[src/rtl/weight_load_ctrl_if.sv]
// DDR-to-weight-loader byte stream.
// Valid/ready handshake; the DDR side drives data and valid.
interface weight_load_ctrl_if #(
    parameter int DW = 8
);
    logic          in_valid;
    logic          in_ready;
    logic [DW-1:0] in_data;

    modport master (
        output in_valid,
        output in_data,
        input  in_ready
    );

    modport slave (
        input  in_valid,
        input  in_data,
        output in_ready
    );
endinterface

[src/rtl/weight_load_ctrl.sv]
// Weight FIFO sequencer: column-major fill from DDR, then
// lock-step drain into the MMU with en_load_weight/weight_row.
module weight_load_ctrl #(
    parameter int N_COLS = 4,
    parameter int DEPTH  = 4,
    parameter int DW     = 8
) (
    input  logic                     clk,
    input  logic                     rst_n,
    input  logic                     start,
    input  logic                     abort,
    output logic                     busy,
    output logic                     done,
    weight_load_ctrl_if.slave        ddr,
    output logic [N_COLS-1:0]        fifo_push,
    output logic [DW-1:0]            fifo_data,
    output logic [N_COLS-1:0]        fifo_pop,
    output logic                     fifo_clr,
    output logic                     en_load_weight,
    output logic [$clog2(DEPTH)-1:0] weight_row
);
    localparam int RW  = $clog2(DEPTH);
    localparam int CW  = $clog2(N_COLS);
    localparam int DCW = $clog2(DEPTH + 1);

    typedef enum logic [1:0] {
        IDLE,
        FILL,
        DRAIN,
        DONE
    } state_t;

    state_t         state;
    logic [RW-1:0]  row_cnt;
    logic [CW-1:0]  col_cnt;
    logic [DCW-1:0] drain_cnt;
    logic           xfer;

    assign ddr.in_ready = (state == FILL);
    assign xfer         = ddr.in_valid & ddr.in_ready;
    assign fifo_data    = ddr.in_data;

    always_comb begin
        fifo_push = '0;
        for (int c = 0; c < N_COLS; c++) begin
            if (col_cnt == CW'(c)) fifo_push[c] = xfer;
        end
    end

    always_ff @(posedge clk or negedge rst_n) begin
        if (!rst_n) begin
            state          <= IDLE;
            row_cnt        <= '0;
            col_cnt        <= '0;
            drain_cnt      <= '0;
            busy           <= 1'b0;
            done           <= 1'b0;
            fifo_pop       <= '0;
            fifo_clr       <= 1'b1;
            en_load_weight <= 1'b0;
            weight_row     <= '0;
        end else begin
            fifo_clr <= 1'b0;
            done     <= 1'b0;
            if (abort && state != IDLE) begin
                // Clear realigns all FIFO pointers, incl. a coincident push
                state          <= IDLE;
                row_cnt        <= '0;
                col_cnt        <= '0;
                drain_cnt      <= '0;
                busy           <= 1'b0;
                fifo_pop       <= '0;
                fifo_clr       <= 1'b1;
                en_load_weight <= 1'b0;
                weight_row     <= '0;
            end else begin
                en_load_weight <= fifo_pop[0];
                weight_row     <= en_load_weight ? weight_row + RW'(1) : '0;
                unique case (state)
                    IDLE: begin
                        if (start) begin
                            state   <= FILL;
                            busy    <= 1'b1;
                            row_cnt <= '0;
                            col_cnt <= '0;
                        end
                    end
                    FILL: begin
                        if (xfer) begin
                            if (row_cnt == RW'(DEPTH - 1)) begin
                                row_cnt <= '0;
                                if (col_cnt == CW'(N_COLS - 1)) begin
                                    col_cnt   <= '0;
                                    state     <= DRAIN;
                                    fifo_pop  <= '1;
                                    drain_cnt <= '0;
                                end else begin
                                    col_cnt <= col_cnt + CW'(1);
                                end
                            end else begin
                                row_cnt <= row_cnt + RW'(1);
                            end
                        end
                    end
                    DRAIN: begin
                        // One extra cycle lets the last popped row reach the MMU
                        if (drain_cnt == DCW'(DEPTH)) begin
                            state    <= DONE;
                            done     <= 1'b1;
                            fifo_pop <= '0;
                        end else begin
                            drain_cnt <= drain_cnt + DCW'(1);
                            fifo_pop  <= (drain_cnt < DCW'(DEPTH - 1)) ?
                                         '1 : '0;
                        end
                    end
                    DONE: begin
                        state <= IDLE;
                        busy  <= 1'b0;
                    end
                    default: state <= IDLE;
                endcase
            end
        end
    end
endmodule

[src/flat_wrapper.sv]
// flat-port wrapper written by rule: the top's interface ports become plain ports
module weight_load_ctrl_flat 
#(
    parameter int N_COLS = 4,
    parameter int DEPTH  = 4,
    parameter int DW     = 8
)
  (clk, rst_n, start, abort, busy, done, fifo_push, fifo_data, fifo_pop, fifo_clr, en_load_weight, weight_row, ddr_in_valid, ddr_in_data, ddr_in_ready);
  weight_load_ctrl_if #(.DW(DW)) ddr_i ();
  input  logic clk;
  input  logic rst_n;
  input  logic start;
  input  logic abort;
  output logic busy;
  output logic done;
  output logic [N_COLS-1:0] fifo_push;
  output logic [DW-1:0] fifo_data;
  output logic [N_COLS-1:0] fifo_pop;
  output logic fifo_clr;
  output logic en_load_weight;
  output logic [$clog2(DEPTH)-1:0] weight_row;
  input wire logic [$bits(ddr_i.in_valid)-1:0] ddr_in_valid;
  input wire logic [$bits(ddr_i.in_data)-1:0] ddr_in_data;
  output wire logic [$bits(ddr_i.in_ready)-1:0] ddr_in_ready;
  assign ddr_i.in_valid = ddr_in_valid;
  assign ddr_i.in_data = ddr_in_data;
  assign ddr_in_ready = ddr_i.in_ready;
  weight_load_ctrl #(.N_COLS(N_COLS), .DEPTH(DEPTH), .DW(DW)) u_core (.clk(clk), .rst_n(rst_n), .start(start), .abort(abort), .busy(busy), .done(done), .ddr(ddr_i), .fifo_push(fifo_push), .fifo_data(fifo_data), .fifo_pop(fifo_pop), .fifo_clr(fifo_clr), .en_load_weight(en_load_weight), .weight_row(weight_row));
endmodule
[config.mk]
export PLATFORM = asap7
export DESIGN_NAME = weight_load_ctrl_flat
export DESIGN_NICKNAME = d
export VERILOG_FILES = /design/src/rtl/weight_load_ctrl_if.sv /design/src/rtl/weight_load_ctrl.sv /design/src/flat_wrapper.sv
export SDC_FILE = /design/constraint.sdc
export NUM_CORES = 1
export LEC_CHECK = 0
export BUFFER_PORTS_ARGS = -buffer_cell BUFx2_ASAP7_75t_R
export CORE_MARGIN = 3
export CORE_UTILIZATION = 35
export CORNER = TC
export DETAILED_ROUTE_END_ITERATION = 16
export HOLD_SLACK_MARGIN = 5.0
export SLEW_MARGIN = 25
export SYNTH_ARGS = -nofsm -noshare
export SYNTH_HDL_FRONTEND = slang
export SYNTH_SLANG_ARGS = --single-unit
[constraint.sdc]
# times in ps, capacitances in fF
create_clock -name clk -period 275 [get_ports clk]
set_input_delay 55 -clock clk [delete_from_list [all_inputs] [get_ports clk]]
set_output_delay 55 -clock clk [all_outputs]
set_load 5 [all_outputs]
-- Word level (Yosys, flattened, before mapping)
Cells that the tools add are included.
- register bits after elaboration: 19
- input port bits: 13
- output and inout bits: 23
- add/subtract/negate cells: 4
- order comparisons: 1
- equal/unequal tests: 14
- muxes and demuxes: 44
- bitwise logic cells: 1
- reduce and logical (&&, ||, !) cells: 13
- operator list (operator ; count):
    2-to-1 mux 2 bit ; 16
    2-to-1 mux 4 bit ; 6
    2-to-1 mux 3 bit ; 5
    2-to-1 mux 1 bit ; 11
    equality test 2 bit, second input constant ; 5
    AND reduction 5 bit ; 2
    != test 3 bit, second input constant ; 3
    nonzero test 3 bit ; 3
    one-hot mux 2 bit (2 select lines) ; 2
    one-hot mux 2 bit (4 select lines) ; 1
    one-hot mux 4 bit (2 select lines) ; 1
    AND reduction 4 bit ; 2
    adder 2 x 1 -> 2 bit, second input constant ; 3
    != test 3 x 2 -> 1 bit, second input constant ; 2
    one-hot mux 3 bit (2 select lines) ; 1
    equality test 2 x 1 -> 1 bit, second input constant ; 2
    logical NOT 2 bit ; 2
    adder 3 x 1 -> 3 bit, second input constant ; 1
    equality test 3 bit, second input constant ; 1
    less-than comparator 3 x 2 -> 1 bit, second input constant ; 1
    != test 3 x 1 -> 1 bit, second input constant ; 1
    AND reduction 3 bit ; 1
    one-hot mux 1 bit (2 select lines) ; 1
    AND reduction 2 bit ; 1
    other kinds (3) ; 3

-- Depth between registers and ports, before layout
Gate-level depths: netlist of run 1.
- depth in word-level cells: 6
- mapped depth: 5

-- Worst setup path after synthesis of run 1
OpenSTA, ideal clock, no wires.
- path kind: reg-to-output
- start point: reg u_core.state[1]
- end point: out fifo_push[0]
- data arrival time: 201.3 ps
- data required time: 220.0 ps
- slack: 18.7 ps
- cell stages (with the launch flop): 5
- buffers on the path: 1
- cells stage by stage: DFFASRHQNx1 > BUFx2 > NAND2x1 > INVx1 > AND4x1
- longest elaborated chain between the ends: 3
- RTL lines (element ; line ; source):
    from (decl) ; weight_load_ctrl.sv:33 ; state_t state;
    from (signal assigned) ; weight_load_ctrl.sv:52 ; state <= IDLE;
    from (signal assigned) ; weight_load_ctrl.sv:67 ; state <= IDLE;
    from (signal assigned) ; weight_load_ctrl.sv:82 ; state <= FILL;
    equality test 2 x 1 -> 1 bit ; weight_load_ctrl.sv:39 ; assign ddr.in_ready = (state == FILL);
    net ddr_in_ready ; flat_wrapper.sv:24 ; output wire logic [$bits(ddr_i.in_ready)-1:0] ddr_in_ready;
    bitwise AND 1 bit ; weight_load_ctrl.sv:40 ; assign xfer = ddr.in_valid & ddr.in_ready;
    2-to-1 mux 1 bit ; weight_load_ctrl.sv:46 ; if (col_cnt == CW'(c)) fifo_push[c] = xfer;
    to (decl) ; flat_wrapper.sv:16 ; output logic [N_COLS-1:0] fifo_push;
The timed path passes the listed nets, and every way through them passes these cells.

-- Worst setup path after layout of run 1
- start point: reg u_core.col_cnt[0]
- end point: out fifo_push[1]
- longest elaborated chain between the ends: 2
- RTL lines (element ; line ; source):
    from (decl) ; weight_load_ctrl.sv:35 ; logic [CW-1:0] col_cnt;
    from (signal assigned) ; weight_load_ctrl.sv:98 ; col_cnt <= col_cnt + CW'(1);
    equality test 2 x 1 -> 1 bit ; weight_load_ctrl.sv:46 ;
    2-to-1 mux 1 bit ; weight_load_ctrl.sv:46 ;
Every way passes these cells.

==> metrics.md, run 1 <==
| Metric | Value |
|---|---|
| Die H | 12.24 um |
| Ports | 36 |
| Post-synthesis average cell area | 0.1323 um2 |
| Sink Count | 16 |
| Clock Skews | 3.478 ps |
| FF+latch count, synth | 16 |
| First-pass GRT wire length | 434 um |
| Maximum vdd drop | 4.085 mV |
| DIE AREA | 149.8 um2 |
| DRT M2 WL | 103 um |
| Worst path depth | 3 |
| Sequential power share | 30.4% |
| Buf/Inv on CP | 2 |
| Clock transition at path regs | 29 ps |
| Final GP Congestion | 0.4718 |
| WL final | 276 um |
| Hold Worst Slack | 11.30 ps |
| Fmax | 3.668 GHz |
| Nets | 145 |
| Final ANT Viol Nets | 0 |
| Max-cap viol count | 0 |
| Unrepaired setup endpoints after global routing | yes |
| Crit path capture type | primary output |
| Vias post-DR | 965 |
| Slowest CP cell | DFFASRHQNx1 |
| Die width | 12.24 um |
| WP data required | 220 ps |
| Worst setup SP type | flop |
| Largest net degree at the start of global routing | 17 |
| Post-Synthesis Cell Area | 13.63 um2 |
| Crit path DAT | 218 ps |
| # setup viols final | 0 |
| CTS tree | done |
| Grt ovf | 0 |
| Clock Path Buffers | 2 |
| Slew Limit Fails | 0 |
| CP max stage delay | 90 ps |
| Power Total | 359.0 uW |
| Vias in the first global route | 870 |
| Unique masters post-synth | 27 |
| Pre-antenna DRT Iters | 4 |
| Comb pwr share | 56.8% |
| R2r endpoint | u_core.drain_cnt[2] |
| M4 wire len | 23 um |
| Fin crit share | 99.13% |
| Count of final hold-check violations | 0 |
| CP startpoint | u_core.col_cnt[0] |
| PD cells | 21,360 nW/um2 |
| FF-to-FF setup slack | 24 ps |
| Clock power share | 12.7% |
| Worst setup endpoint | fifo_push[1] |
| Seq/Total Area, Yosys | 44.49% |
| Antenna Cells | 0 |
| Root Buffer | BUFx2 |
| Num CTS Buffers | 3 |
| WL/cell | 1.577 um |
| Leakage power total | 10.98 nW |
| Crit Path Category | reg -> out |
| Worst-Skew Late Latency | 44 ps |
| Crit-path leading delay family | flip-flops |
| Share of layout cells above drive strength 1 | 35.11% |
| Row count | 22 |
| CP Max Fanout | 8 |
| Core ar. | 36.89 um2 |
| Top sig layer | M5 |
| Cell Chain, Critical Path | INVx1 -> AND4x1 -> BUFx3 |
| Tightest Pin Transition | 72.05 ps |
| Ys Warns | 1 |
| Min Tclk post-route | 272.6 ps |
| Max-slew headroom | 77.48% |
| Net Sw Frac | 45.18% |
| H-tree Lvls | 1 |
| R2R Path Start | u_core.state[0] |
| Synthesis-to-layout area growth | 23.32% |
| R2r worst-path depth | 6 |
| Dpl hpwl | 226.9 um |
| Hold WC Path Type | in -> async |
| Switching pwr | 162.2 uW |
| Via density | 5.514 |
| Cells after synthesis | 103 |
| Initial DRC count | 34 |
| IO buf count | 19 |
| Internal power | 196.8 uW |
| Run status | completed |
| GRT Total Usage | 2.327% |
| WL M3 | 128 um |
| Initial Util | 36.96% |
| Number of remaining DRC errors | 0 |
## cells in the mapped netlist
cell type	number	area, um2
OR4x1	3	0.3062
OR2x2	2	0.1750
XNOR2x2	1	0.1604
AOI21x1	2	0.2333
INVx1	19	0.8311
AO221x2	1	0.1604
BUFx2	13	0.9477
MAJx2	1	0.1312
BUFx3	2	0.1750
AO22x2	1	0.1458
NAND2x1	4	0.3499
OA21x2	4	0.4082
OAI21x1	2	0.2333
OR3x1	4	0.3499
AND2x2	3	0.2624
AO21x1	6	0.5249
XOR2x2	1	0.1604
AOI22x1	2	0.2916
AO32x1	2	0.2333
AND4x2	1	0.1166
AND4x1	5	0.5103
OAI22x1	2	0.2916
DFFASRHQNx1	16	6.065
AOI211x1	1	0.1750
AND3x1	2	0.1750
TIEHIx1	1	0.04374
NOR2x1	2	0.1750
## power by group through the flow
stage	registers (mW)	logic [mW]	clock network (mW)
after floorplan	0.107	0.167	0
after global placement	0.110	0.197	0
after global routing	0.111	0.215	0.0492
final	0.109	0.204	0.0456
after CTS	0.110	0.204	0.0472
after detailed placement	0.111	0.197	0
## stage by stage
step	worst slack, ps	cells	TNS [ps]	utilization, %	area, um2
3_5_place_dp	29.26	169	0	43.64	16.10
4_1_cts	1.376	174	0	45.34	16.72
5_1_grt	-5.766	175	-21.98	45.57	16.81
2_1_floorplan	18.71	118	0	-	14.29
3_3_place_gp	36.38	169	0	43.64	16.10
6_report	2.396	175	0	45.57	16.81
## state kept, by name, indices dropped and copies added, names as in the netlist
name,count
u_core.busy,1
u_core.col_cnt,2
u_core.done,1
u_core.drain_cnt,3
u_core.en_load_weight,1
u_core.fifo_clr,1
u_core.fifo_pop,1
u_core.row_cnt,2
u_core.state,2
u_core.weight_row,2
## worst register-to-register path, delay by kind of cell (launching register included)
family / cells / stage delay, ps
flops: 1 / 69
simple gates: 1 / 37
buf+inv: 3 / 55
compound gates: 2 / 73
## timing repair
item | in CTS | in global routing
endpoints found under the setup margin | 4 | 4
pin swaps | 0 | 1
cloned | 0 | 0
setup buffers | 1 | 1
gates resized for setup | 7 | 0
hold buffers | 0 | 0
## cell type report
cell class | count | area, um2
Fill cell | 194 | 20.08
Tap cell | 44 | 1.283
Timing Repair Buffer | 24 | 1.881
Tie cell | 16 | 0.6998
Sequential cell | 16 | 6.065
Multi-Input combinational cell | 52 | 5.628
Inverter | 19 | 0.8602
Clock buffer | 4 | 0.3937
## metal layers
layer  up-vias  track usage [%]
M6           0                0
M3          53            4.308
M4          26            1.514
M2         513            4.388
M5           0            1.243
M7           -                0
M1         373                -
## placed cells by master, fill, tap and decap left out, drive strengths merged
master	netlist	routed
AO221	1	1
OR3	4	4
MAJ	1	1
OR4	3	3
BUF	15	28
TIEHI	1	16
AOI21	2	2
OAI22	2	2
AOI211	1	1
AOI22	2	2
NAND2	4	4
AO22	1	1
OA21	4	4
XOR2	1	1
XNOR2	1	1
NOR2	2	2
AO32	2	2
INV	19	19
OR2	2	2
AO21	6	6
OAI21	2	2
AND3	2	2
AND4	6	6
DFFASRHQN	16	16
AND2	3	3
## worst min path at each step
stage,end,depth (start not counted)
detailed placement,u_core.col_cnt[1],1
global placement,u_core.col_cnt[1],1
floorplan,u_core.fifo_clr,0
finish,u_core.col_cnt[1],1
CTS,u_core.col_cnt[1],1
global route,u_core.col_cnt[1],1
## cells by family (layout without fill, tap and decap cells)
| family | count (synthesis) | count (layout) | synth area share (%) |
|---|---|---|---|
| AO/OA/AOI/OAI | 23 | 23 | 19.79 |
| AND/OR/NAND/NOR | 26 | 26 | 17.75 |
| buffers and inverters | 34 | 47 | 14.33 |
| other | 1 | 16 | 0.3209 |
| XOR/XNOR | 2 | 2 | 2.353 |
| adder cells (fa/ha/maj) | 1 | 1 | 0.9626 |
| flip-flops | 16 | 16 | 44.49 |
No activity file was read; power rests on OpenSTA's default activity.
==> inputs of run 2 (changes only) <==
clock period = 255 ps   (was 275 ps; I/O delays follow)
==> run 2 against run 1 <==
The run now ends with setup timing unresolved. First-iteration DRC count decreased by 71%. Hold slack got worse by 3.8 ps. Worst setup slack got worse by 14 ps. Total power increased by 10%. Register-to-register slack got worse by 7 ps.
==> metrics.md, run 2 (synthesized netlist as in run 1, its figures left out) <==
| Metric | Value |
|---|---|
| Sink Count | 16 |
| Initial Util | 36.96% |
| Final Worst Setup Slack | -11.83 ps |
| WL M3 | 137 um |
| Max-cap viol count | 0 |
| DRT M2 WL | 109 um |
| Ports | 36 |
| Grt ovf | 0 |
| CP max stage delay | 69 ps |
| Final GP Congestion | 0.4828 |
| Comb pwr share | 58.2% |
| Root Buffer | BUFx2 |
| Largest net degree at the start of global routing | 17 |
| Slew Limit Fails | 0 |
| Run status | finished, violations left |
| Worst slack, placed | 19.34 ps |
| Max reg flops | 3 |
| Commonest non-fill, non-tap cell in the layout | BUFx2 |
| First-pass GRT wire length | 454 um |
| Max-slew headroom | 77.34% |
| CTS Hold Bufs | 0 |
| Maximum vdd drop | 5.064 mV |
| Filler cells | 211 |
| Placed inst area | 16.27 um2 |
| Hold Worst Slack | 7.519 ps |
| CTS tree | done |
| R2R Path Start | u_core.row_cnt[1] |
| Area of the multi-input gates | 5.628 um2 |
| Cell Chain, Critical Path | INVx2 -> NAND2x2 -> INVx2 -> AND4x1 -> BUFx3 |
| Dpl hpwl | 235.1 um |
| DIE AREA | 149.8 um2 |
| Internal power | 218.3 uW |
| Number of remaining DRC errors | 0 |
| Vias post-DR | 1,000 |
| Net Sw Frac | 44.79% |
| Crit path capture type | primary output |
| Fmax | 3.748 GHz |
| Share of layout cells above drive strength 1 | 36.57% |
| Clock transition at path regs | 29 ps |
| Worst setup SP type | flop |
| M4 wire len | 23 um |
| Switching pwr | 177.1 uW |
| PD cells | 23,160 nW/um2 |
| Crit Path Category | reg -> out |
| CP Max Fanout | 5 |
| Leakage power total | 11.41 nW |
| Crit path DAT | 216 ps |
| Vias in the first global route | 929 |
| CP most frequent cell | INVx2 |
| Final setup TNS | -45.19 ps |
| Pre-antenna DRT Iters | 4 |
| Via density | 5.618 |
| Die H | 12.24 um |
| Initial DRC count | 10 |
| Clock power share | 12.3% |
| CP startpoint | u_core.state[0] |
| Unrepaired setup endpoints after global routing | yes |
| Tightest Pin Transition | 72.52 ps |
| H-tree Lvls | 1 |
| FF-to-FF setup slack | 17 ps |
| WP data required | 204 ps |
| GRT Total Usage | 2.368% |
| Worst-Skew Late Latency | 44 ps |
| Nets | 148 |
| Clock Skews | 3.705 ps |
| Buf/Inv on CP | 3 |
| Failing checks | setup timing |
| Crit-path leading delay family | flip-flops |
| Count of final hold-check violations | 0 |
| WL final | 292 um |
| Slowest CP cell | DFFASRHQNx1 |
| Antenna Cells | 0 |
| # setup viols final | 4 |
| Min Tclk post-route | 266.8 ps |
| Die width | 12.24 um |
| Fin util | 46.28% |
| Row count | 22 |
| IO buf count | 19 |
| Synthesis-to-layout area growth | 25.24% |
| WL/cell | 1.640 um |
| Design area | 17.07 um2 |
| Final ANT Viol Nets | 0 |
| Core ar. | 36.89 um2 |
| Clock Path Buffers | 2 |
| Num CTS Buffers | 3 |
| Sequential power share | 29.5% |
| Fin crit share | 104.6% |
| Commonest non-fill, non-tap cells in the layout | 18 x BUFx2, 17 x INVx1, 16 x DFFASRHQNx1, 16 x TIEHIx1, 12 x BUFx3 |
| Register area | 6.065 um2 |
| Hold WC Path Type | in -> async |
| Reg with most FFs | u_core.drain_cnt |
==> run 2: changes by cell type in the layout (fill, tap and decap cells not counted), sizes merged <==
cell,before,now
BUF,28,31
==> run 2: timing repair <==
action | CTS | global route
resized for setup | 7 | 0
endpoints found under the setup margin | 5 | 4
pin swaps | 1 | 0
setup buffers | 1 | 2
==> run 2: routing by layer <==
layer / part of all wire (%) / track usage [%]
M6: 0 / 0
M5: 7.5 / 1.297
M3: 47 / 4.368
M4: 7.9 / 1.355
M7: 0 / 0
M2: 37 / 4.622
==> run 2: path summary, 6_finish.rpt <==
check / to / cells past startpoint
worst max-delay path: fifo_push[1] / 5
worst max register to register: u_core.drain_cnt[2] / 4
max in group asynchronous: u_core.fifo_clr / 1
worst min-delay path: u_core.row_cnt[0] / 1
worst min register to register: u_core.en_load_weight / 1
min in group clk: u_core.state[1] / 2
==> run 2: power by group through the flow <==
stage	registers [mW]	logic [mW]	clock network [mW]
finish	0.117	0.230	0.0487
global placement	0.117	0.217	0
global route	0.119	0.241	0.0525
CTS	0.117	0.226	0.0503
floorplan	0.116	0.181	0
detailed placement	0.118	0.219	0
==> run 2: through the flow <==
stage	total power, mW	std cells
floorplan	0.2961	118
global placement	0.3340	171
detailed placement	0.3365	171
CTS	0.3927	176
global route	0.4123	178
finish	0.3954	178
==> run 2: cell type report <==
cell class / instances / share of cell area (%)
Inverter: 19 / 5.038
Clock buffer: 4 / 2.306
Sequential cell: 16 / 35.53
Timing Repair Buffer: 27 / 12.55
Multi-Input combinational cell: 52 / 32.96
Tap cell: 44 / 7.515
Tie cell: 16 / 4.099
==> run 2: worst register-to-register path: cells and delay by family, from the launching register on <==
kind / cells / stage delay, ps
AND/OR/NAND/NOR: 2 / 83
AO/OA/AOI/OAI: 2 / 79
flip-flops: 1 / 72
==> inputs of run 3 (changes only) <==
ABC_AREA = 1   (was unset)
==> run 3 against run 2 <==
The flow still finishes with violations (setup timing). Combinational power up 54%. Total power rose by 31%. Worst setup slack got worse by 8.9 ps. Critical endpoint is now fifo_push[2]. Highest routed layer unchanged.
==> metrics.md, run 3 <==
| Metric | Value |
|---|---|
| Run status | finished, violations left |
| Failing checks | setup timing |
| Crit-path leading delay family | flip-flops |
| WL/cell | 1.464 um |
| PD cells | 25,240 nW/um2 |
| First-pass GRT wire length | 489 um |
| Number of remaining DRC errors | 0 |
| Max-cap viol count | 0 |
| Grt ovf | 0 |
| CP max stage delay | 75 ps |
| Root Buffer | BUFx2 |
| Commonest non-fill, non-tap cell in the layout | INVx1 |
| Vias post-DR | 1,056 |
| Vias in the first global route | 1,025 |
| Die H | 12.89 um |
| Min Tclk post-route | 275.7 ps |
| Slew Limit Fails | 0 |
| Crit Path Category | reg -> out |
| Final setup TNS | -67.43 ps |
| Final ANT Viol Nets | 0 |
| CP Max Fanout | 3 |
| Commonest non-fill, non-tap cells in the layout | 19 x INVx1, 17 x BUFx2, 16 x DFFASRHQNx1, 16 x TIEHIx1, 15 x NOR2x1 |
| R2r worst-path depth | 8 |
| Top sig layer | M5 |
| Clock transition at path regs | 28 ps |
| Top post-synthesis cells by area | DFFASRHQNx1 37%, NOR2x1 8.4%, INVx1 5.3% |
| Crit path DAT | 225 ps |
| FF+latch count, synth | 16 |
| Clock Path Buffers | 2 |
| Clock Skews | 3.530 ps |
| DIE AREA | 166.1 um2 |
| CP startpoint | u_core.state[1] |
| Initial DRC count | 22 |
| # setup viols final | 5 |
| Worst setup SP type | flop |
| Placed inst area | 19.30 um2 |
| WL M3 | 142 um |
| Tightest Pin Transition | 72.97 ps |
| Max reg flops | 3 |
| Primary FF master, synth | DFFASRHQNx1 |
| M4 wire len | 34 um |
| Count leader, synth | INVx1 |
| Row count | 24 |
| R2r endpoint | u_core.row_cnt[1] |
| FF-to-FF setup slack | 2 ps |
| Post-Synthesis Cell Area | 16.61 um2 |
| Cell Chain, Critical Path | INVx4 -> NOR2x2 -> NAND2x2 -> INVx2 -> AND3x2 -> BUFx6f |
| WL final | 303 um |
| Maximum vdd drop | 3.653 mV |
| Ys Warns | 1 |
| Worst-Skew Late Latency | 43 ps |
| Synth area leader | DFFASRHQNx1 |
| Reg with most FFs | u_core.drain_cnt |
| Synth top area share | 36.52% |
| Final GP Congestion | 0.4934 |
| Antenna Cells | 0 |
| Via density | 5.101 |
| Final Worst Setup Slack | -20.73 ps |
| IO buf count | 19 |
| WP data required | 204 ps |
| Dpl hpwl | 263.9 um |
| DRT M2 WL | 110 um |
| Cells after synthesis | 127 |
| Crit path capture type | primary output |
| Fmax | 3.627 GHz |
| H-tree Lvls | 1 |
| Design area | 20.60 um2 |
| Hold Worst Slack | 9.220 ps |
| Num CTS Buffers | 3 |
| Unique masters post-synth | 30 |
| Seq/Total Area, Yosys | 36.52% |
| Synthesis-to-layout area growth | 24.05% |
| Synth top cells by count | 20 x INVx1, 16 x DFFASRHQNx1, 16 x NOR2x1 |
| Count of final hold-check violations | 0 |
| Fin util | 46.36% |
| Slowest CP cell | DFFASRHQNx1 |
| FFs w/ async S/R, synth | 100.0% |
| Buf/Inv on CP | 3 |
| Sink Count | 16 |
| R2R Path Start | u_core.state[1] |
| Post-synthesis average cell area | 0.1308 um2 |
| Filler cells | 233 |
| GRT Total Usage | 2.302% |
| Largest net degree at the start of global routing | 17 |
| CTS tree | done |
| Ports | 36 |
| Core ar. | 44.44 um2 |
| Nets | 173 |
| Share of layout cells above drive strength 1 | 37.11% |
| Fin crit share | 108.1% |
| Max-slew headroom | 77.20% |
| Pre-antenna DRT Iters | 2 |
| Die width | 12.89 um |
| Leakage power total | 14.62 nW |
| Initial Util | 37.37% |
| Unrepaired setup endpoints after global routing | yes |
| Hold WC Path Type | in -> async |
==> run 3: cell types whose count changed after synthesis, sizes merged, moves of 3 or more <==
cell,change
AND2,+3
AND3,+3
AND4,-5
INV,+6
NAND2,+10
NOR2,+16
OA21,-3
OAI21,+4
==> run 3: per-stage QoR <==
stage	setup slack, ps	power [mW]	instances
2_1_floorplan	-1.550	0.4039	142
3_3_place_gp	15.26	0.4425	199
3_5_place_dp	11.79	0.4447	199
4_1_cts	-21.94	0.5022	204
5_1_grt	-29.19	0.5419	207
6_report	-20.73	0.5200	207
==> run 3: kinds of logic after synthesis <==
logic type / share of synthesized area, %
simple gates: 34.77
buf+inv: 14.49
compound gates: 12.99
flops: 36.52
xor+xnor: 0.9658
other cells: 0.2634
==> run 3: layout make-up <==
cell class / instances / area [um2] / share of cell area, %
inverter: 25 / 1.268 / 6.157
multi-input combinational: 72 / 8.238 / 39.99
sequential: 16 / 6.065 / 29.44
timing repair buffer: 26 / 2.537 / 12.31
tap: 48 / 1.400 / 6.794
tie: 16 / 0.6998 / 3.397
clock buffer: 4 / 0.3937 / 1.911
==> run 3: metal layers <==
layer	GRT usage, %	vias up
M1	-	426
M2	4.461	553
M3	4.448	53
M4	1.483	24
M5	0.8512	0
M6	0	0
M7	0	-
==> run 3: how the worst max path moves through the flow <==
stage                               endpoint  slack [ps]  cells after the start
after floorplan                 fifo_push[1]          -2                      5
after global placement    u_core.fifo_pop[2]          15                      6
after detailed placement  u_core.fifo_pop[2]          12                      6
after CTS                       fifo_push[2]         -22                      6
after global routing            fifo_push[2]         -29                      6
final                           fifo_push[2]         -21                      6
==> run 3: timing repair <==
action                                  CTS  global route
pin swaps                                 2             4
resized for setup                        12             5
endpoints found under the hold margin     0             0
endpoints found under the setup margin    5            11
setup buffers                             1             3
hold buffers                              0             0
==> run 3: power breakdown <==
part           internal, mW  leakage, nW  switching [mW]
clock                0.0252        0.443          0.0224
sequential           0.0993         2.52          0.0178
combinational         0.147         11.7           0.209
total                 0.271         14.6           0.249
==> run 3: worst register-to-register path, delay by kind of cell (launching register included) <==
kind | cells | stage delay (ps)
buf+inv | 3 | 58
simple gates | 4 | 86
compound gates | 1 | 15
flops | 1 | 77
